[config.mk]
export PLATFORM = ihp-sg13g2
export DESIGN_NAME = sram_bus_arbiter
export DESIGN_NICKNAME = d
export VERILOG_FILES = /design/src/rtl/sram_bus_arbiter_pkg.sv /design/src/rtl/sram_bus_arbiter_owner_fifo.sv /design/src/rtl/sram_bus_arbiter.sv
export SDC_FILE = /design/constraint.sdc
export NUM_CORES = 1
export LEC_CHECK = 0
export BUFFER_PORTS_ARGS = -buffer_cell sg13g2_buf_2
export CAP_MARGIN = 20
export CORE_MARGIN = 25
export CORE_UTILIZATION = 44
export CTS_CLUSTER_SIZE = 6
export DETAILED_ROUTE_END_ITERATION = 7
export GPL_TIMING_DRIVEN = 0
export PLACE_DENSITY = 0.88
export SLEW_MARGIN = 20
export SYNTH_ARGS = -nofsm -noshare
export SYNTH_HDL_FRONTEND = slang
export SYNTH_SLANG_ARGS = --single-unit
[constraint.sdc]
create_clock -name clk -period 1.3 [get_ports clk]
set_input_delay 0.26 -clock clk [delete_from_list [all_inputs] [get_ports clk]]
set_output_delay 0.26 -clock clk [all_outputs]
set_load 0.1 [all_outputs]
[src/rtl/sram_bus_arbiter_pkg.sv]
// Shared types for the sram-like bus arbiter: transaction owner id and request bundle.
`timescale 1ns/1ps
package mem_arb_pkg;

  typedef enum logic {
    OWN_INST = 1'b0,
    OWN_DATA = 1'b1
  } owner_e;

  localparam int unsigned SRAM_ADDR_W = 32;
  localparam int unsigned SRAM_DATA_W = 32;

  typedef struct packed {
    logic                   wr;
    logic [1:0]             size;
    logic [SRAM_ADDR_W-1:0] addr;
    logic [SRAM_DATA_W-1:0] wdata;
    logic [3:0]             wstrb;
    logic                   cached;
  } sram_req_t;

  function automatic owner_e other_owner(input owner_e o);
    return (o == OWN_DATA) ? OWN_INST : OWN_DATA;
  endfunction

endpackage

[src/rtl/sram_bus_arbiter_owner_fifo.sv]
// In-order FIFO of transaction owners; push on address accept, pop on data return.
`timescale 1ns/1ps
module owner_fifo
  import mem_arb_pkg::*;
#(
  parameter int unsigned DEPTH = 2
) (
  input  logic   clk,
  input  logic   rst,
  input  logic   push,
  input  logic   pop,
  input  owner_e din,
  output logic   full,
  output logic   empty,
  output owner_e head
);

  localparam int unsigned PTR_W = (DEPTH > 1) ? $clog2(DEPTH) : 1;
  localparam int unsigned CNT_W = $clog2(DEPTH) + 1;

  owner_e             mem [DEPTH];
  logic [PTR_W-1:0]   wr_ptr;
  logic [PTR_W-1:0]   rd_ptr;
  logic [CNT_W-1:0]   count;
  logic               do_push;
  logic               do_pop;

  function automatic logic [PTR_W-1:0] ptr_inc(input logic [PTR_W-1:0] p);
    if (p == PTR_W'(DEPTH - 1)) return '0;
    return p + PTR_W'(1);
  endfunction

  assign full    = (count == CNT_W'(DEPTH));
  assign empty   = (count == '0);
  assign do_push = push & ~full;
  assign do_pop  = pop & ~empty;
  assign head    = mem[rd_ptr];

  always_ff @(posedge clk) begin
    if (do_push) mem[wr_ptr] <= din;
  end

  always_ff @(posedge clk) begin
    if (!rst) begin
      wr_ptr <= '0;
      rd_ptr <= '0;
      count  <= '0;
    end else begin
      if (do_push) wr_ptr <= ptr_inc(wr_ptr);
      if (do_pop)  rd_ptr <= ptr_inc(rd_ptr);
      case ({do_push, do_pop})
        2'b10:   count <= count + CNT_W'(1);
        2'b01:   count <= count - CNT_W'(1);
        default: count <= count;
      endcase
    end
  end

endmodule

[src/rtl/sram_bus_arbiter.sv]
// Two-master sram-like bus arbiter with in-order response routing.
// Define ARB_RR_FAIR_EN to alternate grants under contention instead of fixed data priority.
`timescale 1ns/1ps
module sram_bus_arbiter
  import mem_arb_pkg::*;
#(
  parameter int unsigned OUTSTANDING = 2,
  parameter int unsigned ADDR_W      = 32,
  parameter int unsigned DATA_W      = 32
) (
  input  logic              clk,
  input  logic              rst,
  input  logic              i_req,
  input  logic              i_wr,
  input  logic [1:0]        i_size,
  input  logic [ADDR_W-1:0] i_addr,
  input  logic [DATA_W-1:0] i_wdata,
  input  logic [3:0]        i_wstrb,
  input  logic              i_cached,
  output logic              i_addr_ok,
  output logic              i_data_ok,
  output logic [DATA_W-1:0] i_rdata,
  input  logic              d_req,
  input  logic              d_wr,
  input  logic [1:0]        d_size,
  input  logic [ADDR_W-1:0] d_addr,
  input  logic [DATA_W-1:0] d_wdata,
  input  logic [3:0]        d_wstrb,
  input  logic              d_cached,
  output logic              d_addr_ok,
  output logic              d_data_ok,
  output logic [DATA_W-1:0] d_rdata,
  output logic              m_req,
  output logic              m_wr,
  output logic [1:0]        m_size,
  output logic [ADDR_W-1:0] m_addr,
  output logic [DATA_W-1:0] m_wdata,
  output logic [3:0]        m_wstrb,
  output logic              m_cached,
  input  logic              m_addr_ok,
  input  logic              m_data_ok,
  input  logic [DATA_W-1:0] m_rdata,
  output logic              proto_err
);

  typedef struct packed {
    logic              wr;
    logic [1:0]        size;
    logic [ADDR_W-1:0] addr;
    logic [DATA_W-1:0] wdata;
    logic [3:0]        wstrb;
    logic              cached;
  } req_t;

  req_t        i_bus;
  req_t        d_bus;
  req_t        m_bus;
  owner_e      grant;
  owner_e      lock_owner;
  owner_e      head;
  logic        lock;
  logic        owner_req;
  logic        lock_hold;
  logic        full;
  logic        empty;
  logic        accept;
  logic        pop;
  logic [DATA_W-1:0] i_rdata_q;
  logic [DATA_W-1:0] d_rdata_q;
`ifdef ARB_RR_FAIR_EN
  owner_e      rr_ptr;
`endif

  assign i_bus = '{wr: i_wr, size: i_size, addr: i_addr, wdata: i_wdata, wstrb: i_wstrb, cached: i_cached};
  assign d_bus = '{wr: d_wr, size: d_size, addr: d_addr, wdata: d_wdata, wstrb: d_wstrb, cached: d_cached};

  // A locked owner that dropped req no longer holds the grant; arbitration falls back to normal.
  assign owner_req = (lock_owner == OWN_DATA) ? d_req : i_req;
  assign lock_hold = lock & owner_req;

  always_comb begin
    grant = OWN_DATA;
    if (lock_hold) begin
      grant = lock_owner;
    end else if (d_req && i_req) begin
`ifdef ARB_RR_FAIR_EN
      grant = rr_ptr;
`else
      grant = OWN_DATA;
`endif
    end else if (!d_req && i_req) begin
      grant = OWN_INST;
    end
  end

  assign m_bus    = (grant == OWN_DATA) ? d_bus : i_bus;
  assign m_req    = (i_req | d_req) & ~full;
  assign m_wr     = m_bus.wr;
  assign m_size   = m_bus.size;
  assign m_addr   = m_bus.addr;
  assign m_wdata  = m_bus.wdata;
  assign m_wstrb  = m_bus.wstrb;
  assign m_cached = m_bus.cached;

  assign accept    = m_req & m_addr_ok;
  assign i_addr_ok = accept & (grant == OWN_INST);
  assign d_addr_ok = accept & (grant == OWN_DATA);

  assign pop       = m_data_ok & ~empty;
  assign i_data_ok = pop & (head == OWN_INST);
  assign d_data_ok = pop & (head == OWN_DATA);
  assign i_rdata   = i_data_ok ? m_rdata : i_rdata_q;
  assign d_rdata   = d_data_ok ? m_rdata : d_rdata_q;

  owner_fifo #(.DEPTH(OUTSTANDING)) u_owner_fifo (
    .clk   (clk),
    .rst   (rst),
    .push  (accept),
    .pop   (pop),
    .din   (grant),
    .full  (full),
    .empty (empty),
    .head  (head)
  );

  always_ff @(posedge clk) begin
    if (!rst) begin
      lock       <= 1'b0;
      lock_owner <= OWN_DATA;
      proto_err  <= 1'b0;
      i_rdata_q  <= '0;
      d_rdata_q  <= '0;
    end else begin
      lock       <= m_req & ~m_addr_ok;
      lock_owner <= grant;
      if ((lock & ~owner_req) | (m_data_ok & empty)) proto_err <= 1'b1;
      if (i_data_ok) i_rdata_q <= m_rdata;
      if (d_data_ok) d_rdata_q <= m_rdata;
    end
  end

`ifdef ARB_RR_FAIR_EN
  always_ff @(posedge clk) begin
    if (!rst)        rr_ptr <= OWN_DATA;
    else if (accept) rr_ptr <= other_owner(grant);
  end
`endif

endmodule

==> results.tsv, run 1 <==
stage	metric	value	unit
clocking	clock_path_buffers	2	
logic_synthesis	ys_warn_count	1	
logic_synthesis	syn_area	7480	um^2
run_status	status	aborted with a tool error	
logic_synthesis	yosysMostFrequentCell	mux2_1	
logic_synthesis	synth_top_area_cell	dfrbpq_1	
floorplanning	die_h	180	um
logic_synthesis	ys_seq_elements	74	
logic_synthesis	yosysSeqAreaShare	48.5	%
place	portBuffers	321	
global_route	grt_start_max_net_pins	17	
place	gp_congestion	0.725	
floorplanning	start_util	44.9	%
logic_synthesis	syn-mean-instance-area	21.5	um^2
logic_synthesis	syn_inst	348	
logic_synthesis	synth.area.top_cells	dfrbpq_1, mux2_1, and2_1	
place	dp_hpwl	23800	um
floorplanning	pin_count	324	
floorplanning	rows	34	
run_status	tool.error	[ERROR DPL-0038] Utilization greater than 100%, impossible to legalize	
place	dp_cells	763	
floorplanning	die_w	180	um
clocking	clock-sinks	74	
clocking	numCtsBuffers	17	
timing	grt_worst_setup_endpoint	m_addr[5]	
clocking	cts-root-buf	buf_4	
timing	endpoint_type	output port	
place	detailedPlace.worstSlack	-584	ps
run_status	stop_stage	global routing	
logic_synthesis	yosysUniqueCellTypes	23	
clocking	ctsHtreeMaxLevel	4	
logic_synthesis	synthTopCellsByCount	mux2_1, dfrbpq_1, and2_1	
logic_synthesis	synth_flop_cell	dfrbpq_1	
logic_synthesis	synth_top_area_share	48.5	%
==> cells by family after synthesis <==
logic type | share of synthesized area [%]
compound gates | 1.48
xor+xnor | 0.388
buf+inv | 5.43
flops | 48.5
mux | 33.7
other cells | 0.0970
simple gates | 10.4
==> stage by stage <==
stage / setup TNS, ps / area, um^2
floorplan: -446 / 8200
global placement: -14550 / 11100
detailed placement: -50850 / 11300
CTS: -42670 / 15300
==> what timing repair did <==
action,in CTS
setup buffers,35
hold buffers,0
resized for setup,383
pin swaps,4
setup endpoints to repair,188
hold endpoints to repair,0
==> inputs of run 2 (changes only) <==
- CORE_UTILIZATION: 44 -> 40
- CTS_CLUSTER_SIZE: 6 -> not set
- PLACE_DENSITY: 0.88 -> not set
- PLACE_DENSITY_LB_ADDON: not set -> 0.15
==> results.tsv, run 2 <==
stage	metric	value	unit	change
layout	final_nets	1040		
run	max_cap_violations	0		
timing	drv_slew	0		
timing	slew_headroom	86.3	%	
logic_synthesis	synthTopCellsByCount	mux2_1, dfrbpq_1, and2_1		
floorplanning	die_w	187	um	+3.5%
layout	nFillCells	354		
clocking	cts.hold.buffers_added	0		unchanged
timing	finalHoldViolations	0		
timing	setup_tns	-49790	ps	
clocking	clock-sinks	74		unchanged
detailed_routing	drt_pass1_iterations	5		
logic_synthesis	syn_area	7480	um^2	unchanged
timing	max_freq	584	MHz	
detailed_routing	postRouteAntennaNets	0		
timing	fin_ws	-411	ps	
run_status	violations	fanout limit, setup timing		
min_path	min_path_cells	2		
layout	layout_commonest_cell	buf_2		
logic_synthesis	ys_warn_count	1		unchanged
floorplanning	nWellTaps	0		
floorplanning	fp.coreArea	18000	um^2	
worst_setup_path	reg2reg_depth	9		
floorplanning	die_h	187	um	+3.5%
worst_setup_path	cp.required	1040	ps	
logic_synthesis	yosysSeqAreaShare	48.5	%	unchanged
worst_setup_path	path_cells	inv_2 -> o21ai_1 -> nand2_2 -> buf_1 -> buf_8 -> buf_16 -> buf_16 -> mux2_1 -> buf_8		
logic_synthesis	syn_inst	348		unchanged
power	finalPower	8.19	mW	
place	dp_hpwl	23100	um	-3.1%
timing	min_period_over_period	132	%	
clocking	ctsHtreeMaxLevel	4		unchanged
worst_setup_path	worst_setup_path_end_kind	primary output		
floorplanning	rows	35		+2.9%
place	detailedPlace.worstSlack	-580	ps	+4.16 ps
floorplanning	start_util	41.6	%	-3.3 points
clocking	clkLatencyLatePin	330	ps	
layout	instances_no_fill	862		
floorplanning	die_area	34900	um^2	
place	dp_cells	762		-0.13%
worst_setup_path	crit_path_start_kind	flip-flop		
worst_setup_path	crit_fanout	8		
power	p_per_area	497	nW/um^2	
logic_synthesis	ys_seq_elements	74		unchanged
clocking	numCtsBuffers	17		unchanged
detailed_routing	wl_metal3	15700	um	
layout	drive_gt1_share	59.3	%	
detailed_routing	wl_per_cell	46.1	um	
worst_setup_path	worst-setup-path-type	flip-flop to primary output		
detailed_routing	drt_iter0_markers	584		
min_path	hp-class	input port to flip-flop		
place	gp_congestion	0.666		-8.2%
global_route	grt_start_max_net_pins	17		
clocking	clock_path_buffers	2		unchanged
logic_synthesis	synth_top_area_cell	dfrbpq_1		
logic_synthesis	synth.area.top_cells	dfrbpq_1, mux2_1, and2_1		
place	portBuffers	321		unchanged
clocking	clk_pin_slew_worst_paths	30	ps	
worst_setup_path	critPathSlowestCell	dfrbpq_1		
layout	final_cell_mix	buf_2, buf_8, mux2_2		
detailed_routing	drc_errors	0		
timing	drv_fanout	1		
global_route	grt_first_pass_wirelength	45600	um	
layout	antennaDiodeCount	0		
logic_synthesis	yosysMostFrequentCell	mux2_1		
timing	rsz0062_at_grt	yes		
clocking	cts-root-buf	buf_4		
global_route	gr-usage-all-layers	12.6	%	
layout	area_growth	121	%	
power	p_leak	382	nW	
power	ir_worst_vdd	8.89	mV	
layout	largestRegisters	d_rdata_q x32, i_rdata_q x32		
timing	finClkSkew	8.02	ps	
worst_setup_path	rrSetupSlack	-30	ps	
min_path	hold_path_startpoint	m_addr_ok		
worst_setup_path	regToRegEndpoint	d_rdata_q[0]		
detailed_routing	vias	5101		
detailed_routing	finalWirelength	39700	um	
detailed_routing	metal2Wirelength	21800	um	
timing	finalCriticalPeriod	1710	ps	
floorplanning	pin_count	324		unchanged
logic_synthesis	yosysUniqueCellTypes	23		unchanged
logic_synthesis	syn-mean-instance-area	21.5	um^2	unchanged
timing	final-setup-viol-count	141		
logic_synthesis	synth_top_area_share	48.5	%	unchanged
timing	tightest_slew	343	ps	
global_route	grt_pass1_vias	4941		
global_route	grt_overflow	0		
logic_synthesis	synth_flop_cell	dfrbpq_1		
worst_setup_path	worstPathArrival	1450	ps	
detailed_routing	avgViaCountPerCell	5.92		
global_route	antenna_found_initial	0		
worst_setup_path	cpPeakStageDelay	190	ps	
detailed_routing	wl_metal4	2260	um	
min_path	min_delay_worst_endpoint	lock		
clocking	cts_tree	done		
run_status	status	finished with violations		
## run 2: cell counts after synthesis
No cell type changed its count.
## run 2: how the worst max path moves through the flow
| stage | from | to | slack [ps] | depth (start not counted) |
|---|---|---|---|---|
| floorplan | i_req | d_addr_ok | -230 | 5 |
| global placement | d_req | m_addr[16] | -170 | 7 |
| detailed placement | d_req | m_addr[28] | -580 | 9 |
| CTS | u_owner_fifo.count[1] | d_rdata[12] | -400 | 8 |
| global route | lock | m_addr[14] | -490 | 9 |
| finish | lock | m_wdata[14] | -410 | 9 |
## run 2: routing by layer
layer | GRT usage [%] | share of wire [%] | vias to the layer above
Metal5 | 0 | 0.030 | -
Metal1 | - | - | 2212
Metal4 | 0.391 | 5.7 | 2
Metal3 | 18.6 | 39 | 303
Metal2 | 33.3 | 55 | 2584
## run 2: logic make-up after synthesis
kind of cell	after synthesis	share of synthesized area, %
flops	74	48.5
buf+inv	33	5.43
xor+xnor	2	0.388
mux	139	33.7
simple gates	88	10.4
other cells	1	0.0970
compound gates	11	1.48
## run 2: critical path, delay by kind of cell, from the launching register on
kind,cells,cell delay [ps]
compound gates,1,140
simple gates,1,110
mux,1,170
flops,1,190
buf+inv,6,490
## run 2: final cells by class
cell class	instances	area (um^2)	area share (%)
inverter	6	34.5	0.209
timing repair buffer	421	7530	45.7
sequential	74	3630	22.0
buffer	24	682	4.14
clock buffer	17	392	2.38
multi-input combinational	240	3660	22.2
tie	74	537	3.26
clock inverter	6	32.7	0.198
## run 2: what timing repair did
item,4_1_cts,5_1_grt
pin swaps,6,5
gates resized for setup,389,61
setup buffers,44,48
endpoints found under the setup margin,190,152
## run 2: report_power, final
group | switching [mW] | total [mW] | internal (mW)
clock | 0.684 | 1.62 | 0.941
combinational | 1.80 | 3.31 | 1.51
sequential | 0.0366 | 3.26 | 3.22
## run 2: per-stage QoR
step | area (um^2) | utilization, % | hold WS, ps
floorplan | 8200 | - | 299
global placement | 11100 | 61.8 | 305
detailed placement | 11300 | 62.6 | 314
CTS | 15500 | 86.1 | 79.3
global route | 16500 | 91.8 | 92.2
finish | 16500 | 91.8 | 103
(Power assumes the default switching activity.)
==> inputs of run 3 (changes only) <==
- ABC_AREA: not set -> 1
==> results.tsv, run 3 <==
stage	metric	value	unit	change
timing	whs	129	ps	+26.2 ps
floorplanning	start_util	41.6	%	-0.053 points
detailed_routing	postRouteAntennaNets	0		unchanged
layout	antennaDiodeCount	0		unchanged
logic_synthesis	synthTopCellsByCount	nand2_1, dfrbpq_1, mux2_1		
worst_setup_path	critPathSlowestCell	dfrbpq_1		
logic_synthesis	synth_top_area_share	43.5	%	-5.0 points
global_route	gr-usage-all-layers	12.7	%	+0.065 points
floorplanning	die_area	37800	um^2	+8.4%
worst_setup_path	cpPeakStageDelay	180	ps	about the same
logic_synthesis	syn_inst	506		+45%
clocking	clk_pin_slew_worst_paths	30	ps	about the same
timing	fin_ws	-366	ps	+45.4 ps
place	dpl_cell_area	12200	um^2	+8.8%
power	p_per_area	711	nW/um^2	+43%
min_path	hp-class	input port to flip-flop		
min_path	min_path_cells	2		unchanged
floorplanning	fp.coreArea	20100	um^2	+12%
worst_setup_path	crit_fanout	8		unchanged
detailed_routing	finalWirelength	43600	um	+9.9%
clocking	ctsHtreeMaxLevel	4		unchanged
detailed_routing	vias	6049		+19%
layout	layout_commonest_cell	buf_2		
floorplanning	rows	37		+5.7%
worst_setup_path	regToRegEndpoint	u_owner_fifo.count[1]		
worst_setup_path	worstPathArrival	1410	ps	-40 ps
clocking	cts.hold.buffers_added	0		unchanged
clocking	cts_tree	done		
clocking	numCtsBuffers	17		unchanged
worst_setup_path	regToRegStartpoint	u_owner_fifo.count[0]		
detailed_routing	wl_per_cell	41.1	um	-11%
detailed_routing	drt_pass1_iterations	5		unchanged
worst_setup_path	worst_setup_path_end_kind	primary output		
power	p_leak	414	nW	+8.3%
logic_synthesis	yosysUniqueCellTypes	25		+8.7%
layout	nFillCells	430		+21%
timing	drv_slew	0		unchanged
timing	finalCriticalPeriod	1670	ps	-45.4 ps
logic_synthesis	synth.area.top_cells	dfrbpq_1, mux2_1, nand2_1		
place	dp_cells	929		+22%
power	finalPower	13.1	mW	+60%
place	portBuffers	323		+0.62%
worst_setup_path	crit_path_start_kind	flip-flop		
worst_setup_path	cp.required	1040	ps	about the same
layout	final-seq-area	3630	um^2	about the same
floorplanning	pin_count	324		unchanged
detailed_routing	drt_iter0_markers	515		-12%
global_route	antenna_found_initial	0		unchanged
clocking	clock_path_buffers	2		unchanged
floorplanning	die_h	194	um	+4.1%
place	gp_congestion	0.766		+15%
timing	drv_fanout	1		unchanged
layout	drive_gt1_share	63.3	%	+4.1 points
logic_synthesis	ys_warn_count	1		unchanged
timing	rsz0062_at_grt	yes		
logic_synthesis	ys_seq_elements	74		unchanged
logic_synthesis	synth_flop_cell	dfrbpq_1		
layout	largestRegisters	d_rdata_q x32, i_rdata_q x32		
timing	slew_headroom	87.2	%	+0.92 points
place	dp_hpwl	25600	um	+11%
global_route	grt_pass1_vias	5574		+13%
global_route	grt_overflow	0		unchanged
layout	final_nets	1239		+19%
min_path	min_delay_worst_endpoint	lock		
clocking	clkLatencyLatePin	300	ps	-30 ps
logic_synthesis	yosysSeqAreaShare	43.5	%	-5.0 points
layout	final_cell_mix	buf_2, buf_8, buf_1		
detailed_routing	drc_errors	0		unchanged
clocking	clock-sinks	74		unchanged
worst_setup_path	crit_top_cell	buf_16		
run	max_cap_violations	0		unchanged
timing	tightest_slew	320	ps	-23.0 ps
timing	max_freq	600	MHz	+2.7%
detailed_routing	avgViaCountPerCell	5.70		-3.7%
timing	final-setup-viol-count	144		+2.1%
run_status	violations	fanout limit, setup timing		
run_status	status	finished with violations		
worst_setup_path	reg2reg_depth	9		unchanged
power	ir_worst_vdd	15.7	mV	+76%
timing	finClkSkew	5.01	ps	-3.01 ps
timing	finalHoldViolations	0		unchanged
floorplanning	nWellTaps	0		unchanged
logic_synthesis	syn_area	8340	um^2	+12%
logic_synthesis	syn-mean-instance-area	16.5	um^2	-23%
global_route	grt_start_max_net_pins	17		unchanged
logic_synthesis	synth_top_area_cell	dfrbpq_1		
worst_setup_path	rrSetupSlack	-40	ps	about the same
logic_synthesis	yosysMostFrequentCell	nand2_1		
clocking	cts-root-buf	buf_8		
layout	multi_input_area	4260	um^2	+17%
layout	area_growth	122	%	
floorplanning	die_w	194	um	+4.1%
layout	final_util	92.1	%	+0.26 points
min_path	hold_path_startpoint	m_addr_ok		
worst_setup_path	path_cells	nand2b_1 -> nand2b_1 -> nand2_2 -> buf_8 -> buf_16 -> buf_16 -> buf_16 -> nor2_2 -> a21oi_2 -> inv_2 -> buf_16		
global_route	grt_first_pass_wirelength	51900	um	+14%
worst_setup_path	worst-setup-path-type	flip-flop to primary output		
layout	instances_no_fill	1061		+23%
timing	min_period_over_period	128	%	-3.5 points
layout	final_area	18500	um^2	+12%
run 3: critical path, delay by kind of cell (launching register included):
family,cells,cell delay [ps]
DFF,1,180
AOI/OAI and AO/OA,1,50
buffers and inverters,6,500
and+or+nand+nor,4,380
run 3: power breakdown:
group	switching (mW)	internal (mW)
Combinational	3.89	3.02
Sequential	0.0972	3.47
Clock	0.808	1.85
Total	4.80	8.35
run 3: metal layers:
metal | routed length, um | part of all wire (%) | global-route usage, % | up-vias
Metal3 | 19100 | 44 | 21.2 | 332
Metal1 | - | - | - | 2711
Metal5 | 75 | 0.17 | 0 | -
Metal4 | 2720 | 6.2 | 0.585 | 6
Metal2 | 21700 | 50 | 30.0 | 3000
run 3: cell families (layout without fill, tap and decap cells):
kind of cell    Yosys count  in the layout  synth area share (%)
flops                    74             74                  43.5
other cells               1             74                0.0870
simple gates            195            195                  19.8
compound gates           73             73                  9.96
buf+inv                  89            571                  10.6
mux                      73             73                  15.9
xor+xnor                  1              1                 0.174
run 3: repair_timing:
| item | 4_1_cts | 5_1_grt |
|---|---|---|
| setup buffers | 73 | 56 |
| pin swaps | 41 | 28 |
| gates resized for setup | 478 | 69 |
| setup endpoints to repair | 168 | 143 |
| cloned | 0 | 0 |
run 3: area by class of cell:
type / instances / share of cell area [%]
repair buffers: 463 / 42.9
clock inverters: 6 / 0.177
tie cells: 74 / 2.91
flip-flops and latches: 74 / 19.7
multi-input cells: 342 / 23.1
inverters: 58 / 2.36
clock buffers: 17 / 4.05
plain buffers: 27 / 4.84
run 3: how the worst max path moves through the flow:
stage                          start     endpoint  slack, ps  cells after the start
3_3_place_gp               m_data_ok   i_rdata[1]       -120                     10
3_5_place_dp                   d_req   m_addr[16]       -680                     10
5_1_grt          u_owner_fifo.mem[1]  i_rdata[24]       -460                     11
4_1_cts        u_owner_fifo.count[1]  i_rdata[30]       -300                     12
6_report         u_owner_fifo.mem[1]  i_rdata[29]       -370                     11
2_1_floorplan              m_data_ok  i_rdata[10]         10                      7
run 3: metrics by stage:
step / setup WS [ps] / TNS (ps)
after floorplan: 15.0 / 0
after global placement: -118 / -12410
after detailed placement: -680 / -68390
after CTS: -304 / -31880
after global routing: -459 / -57350
final: -366 / -43590
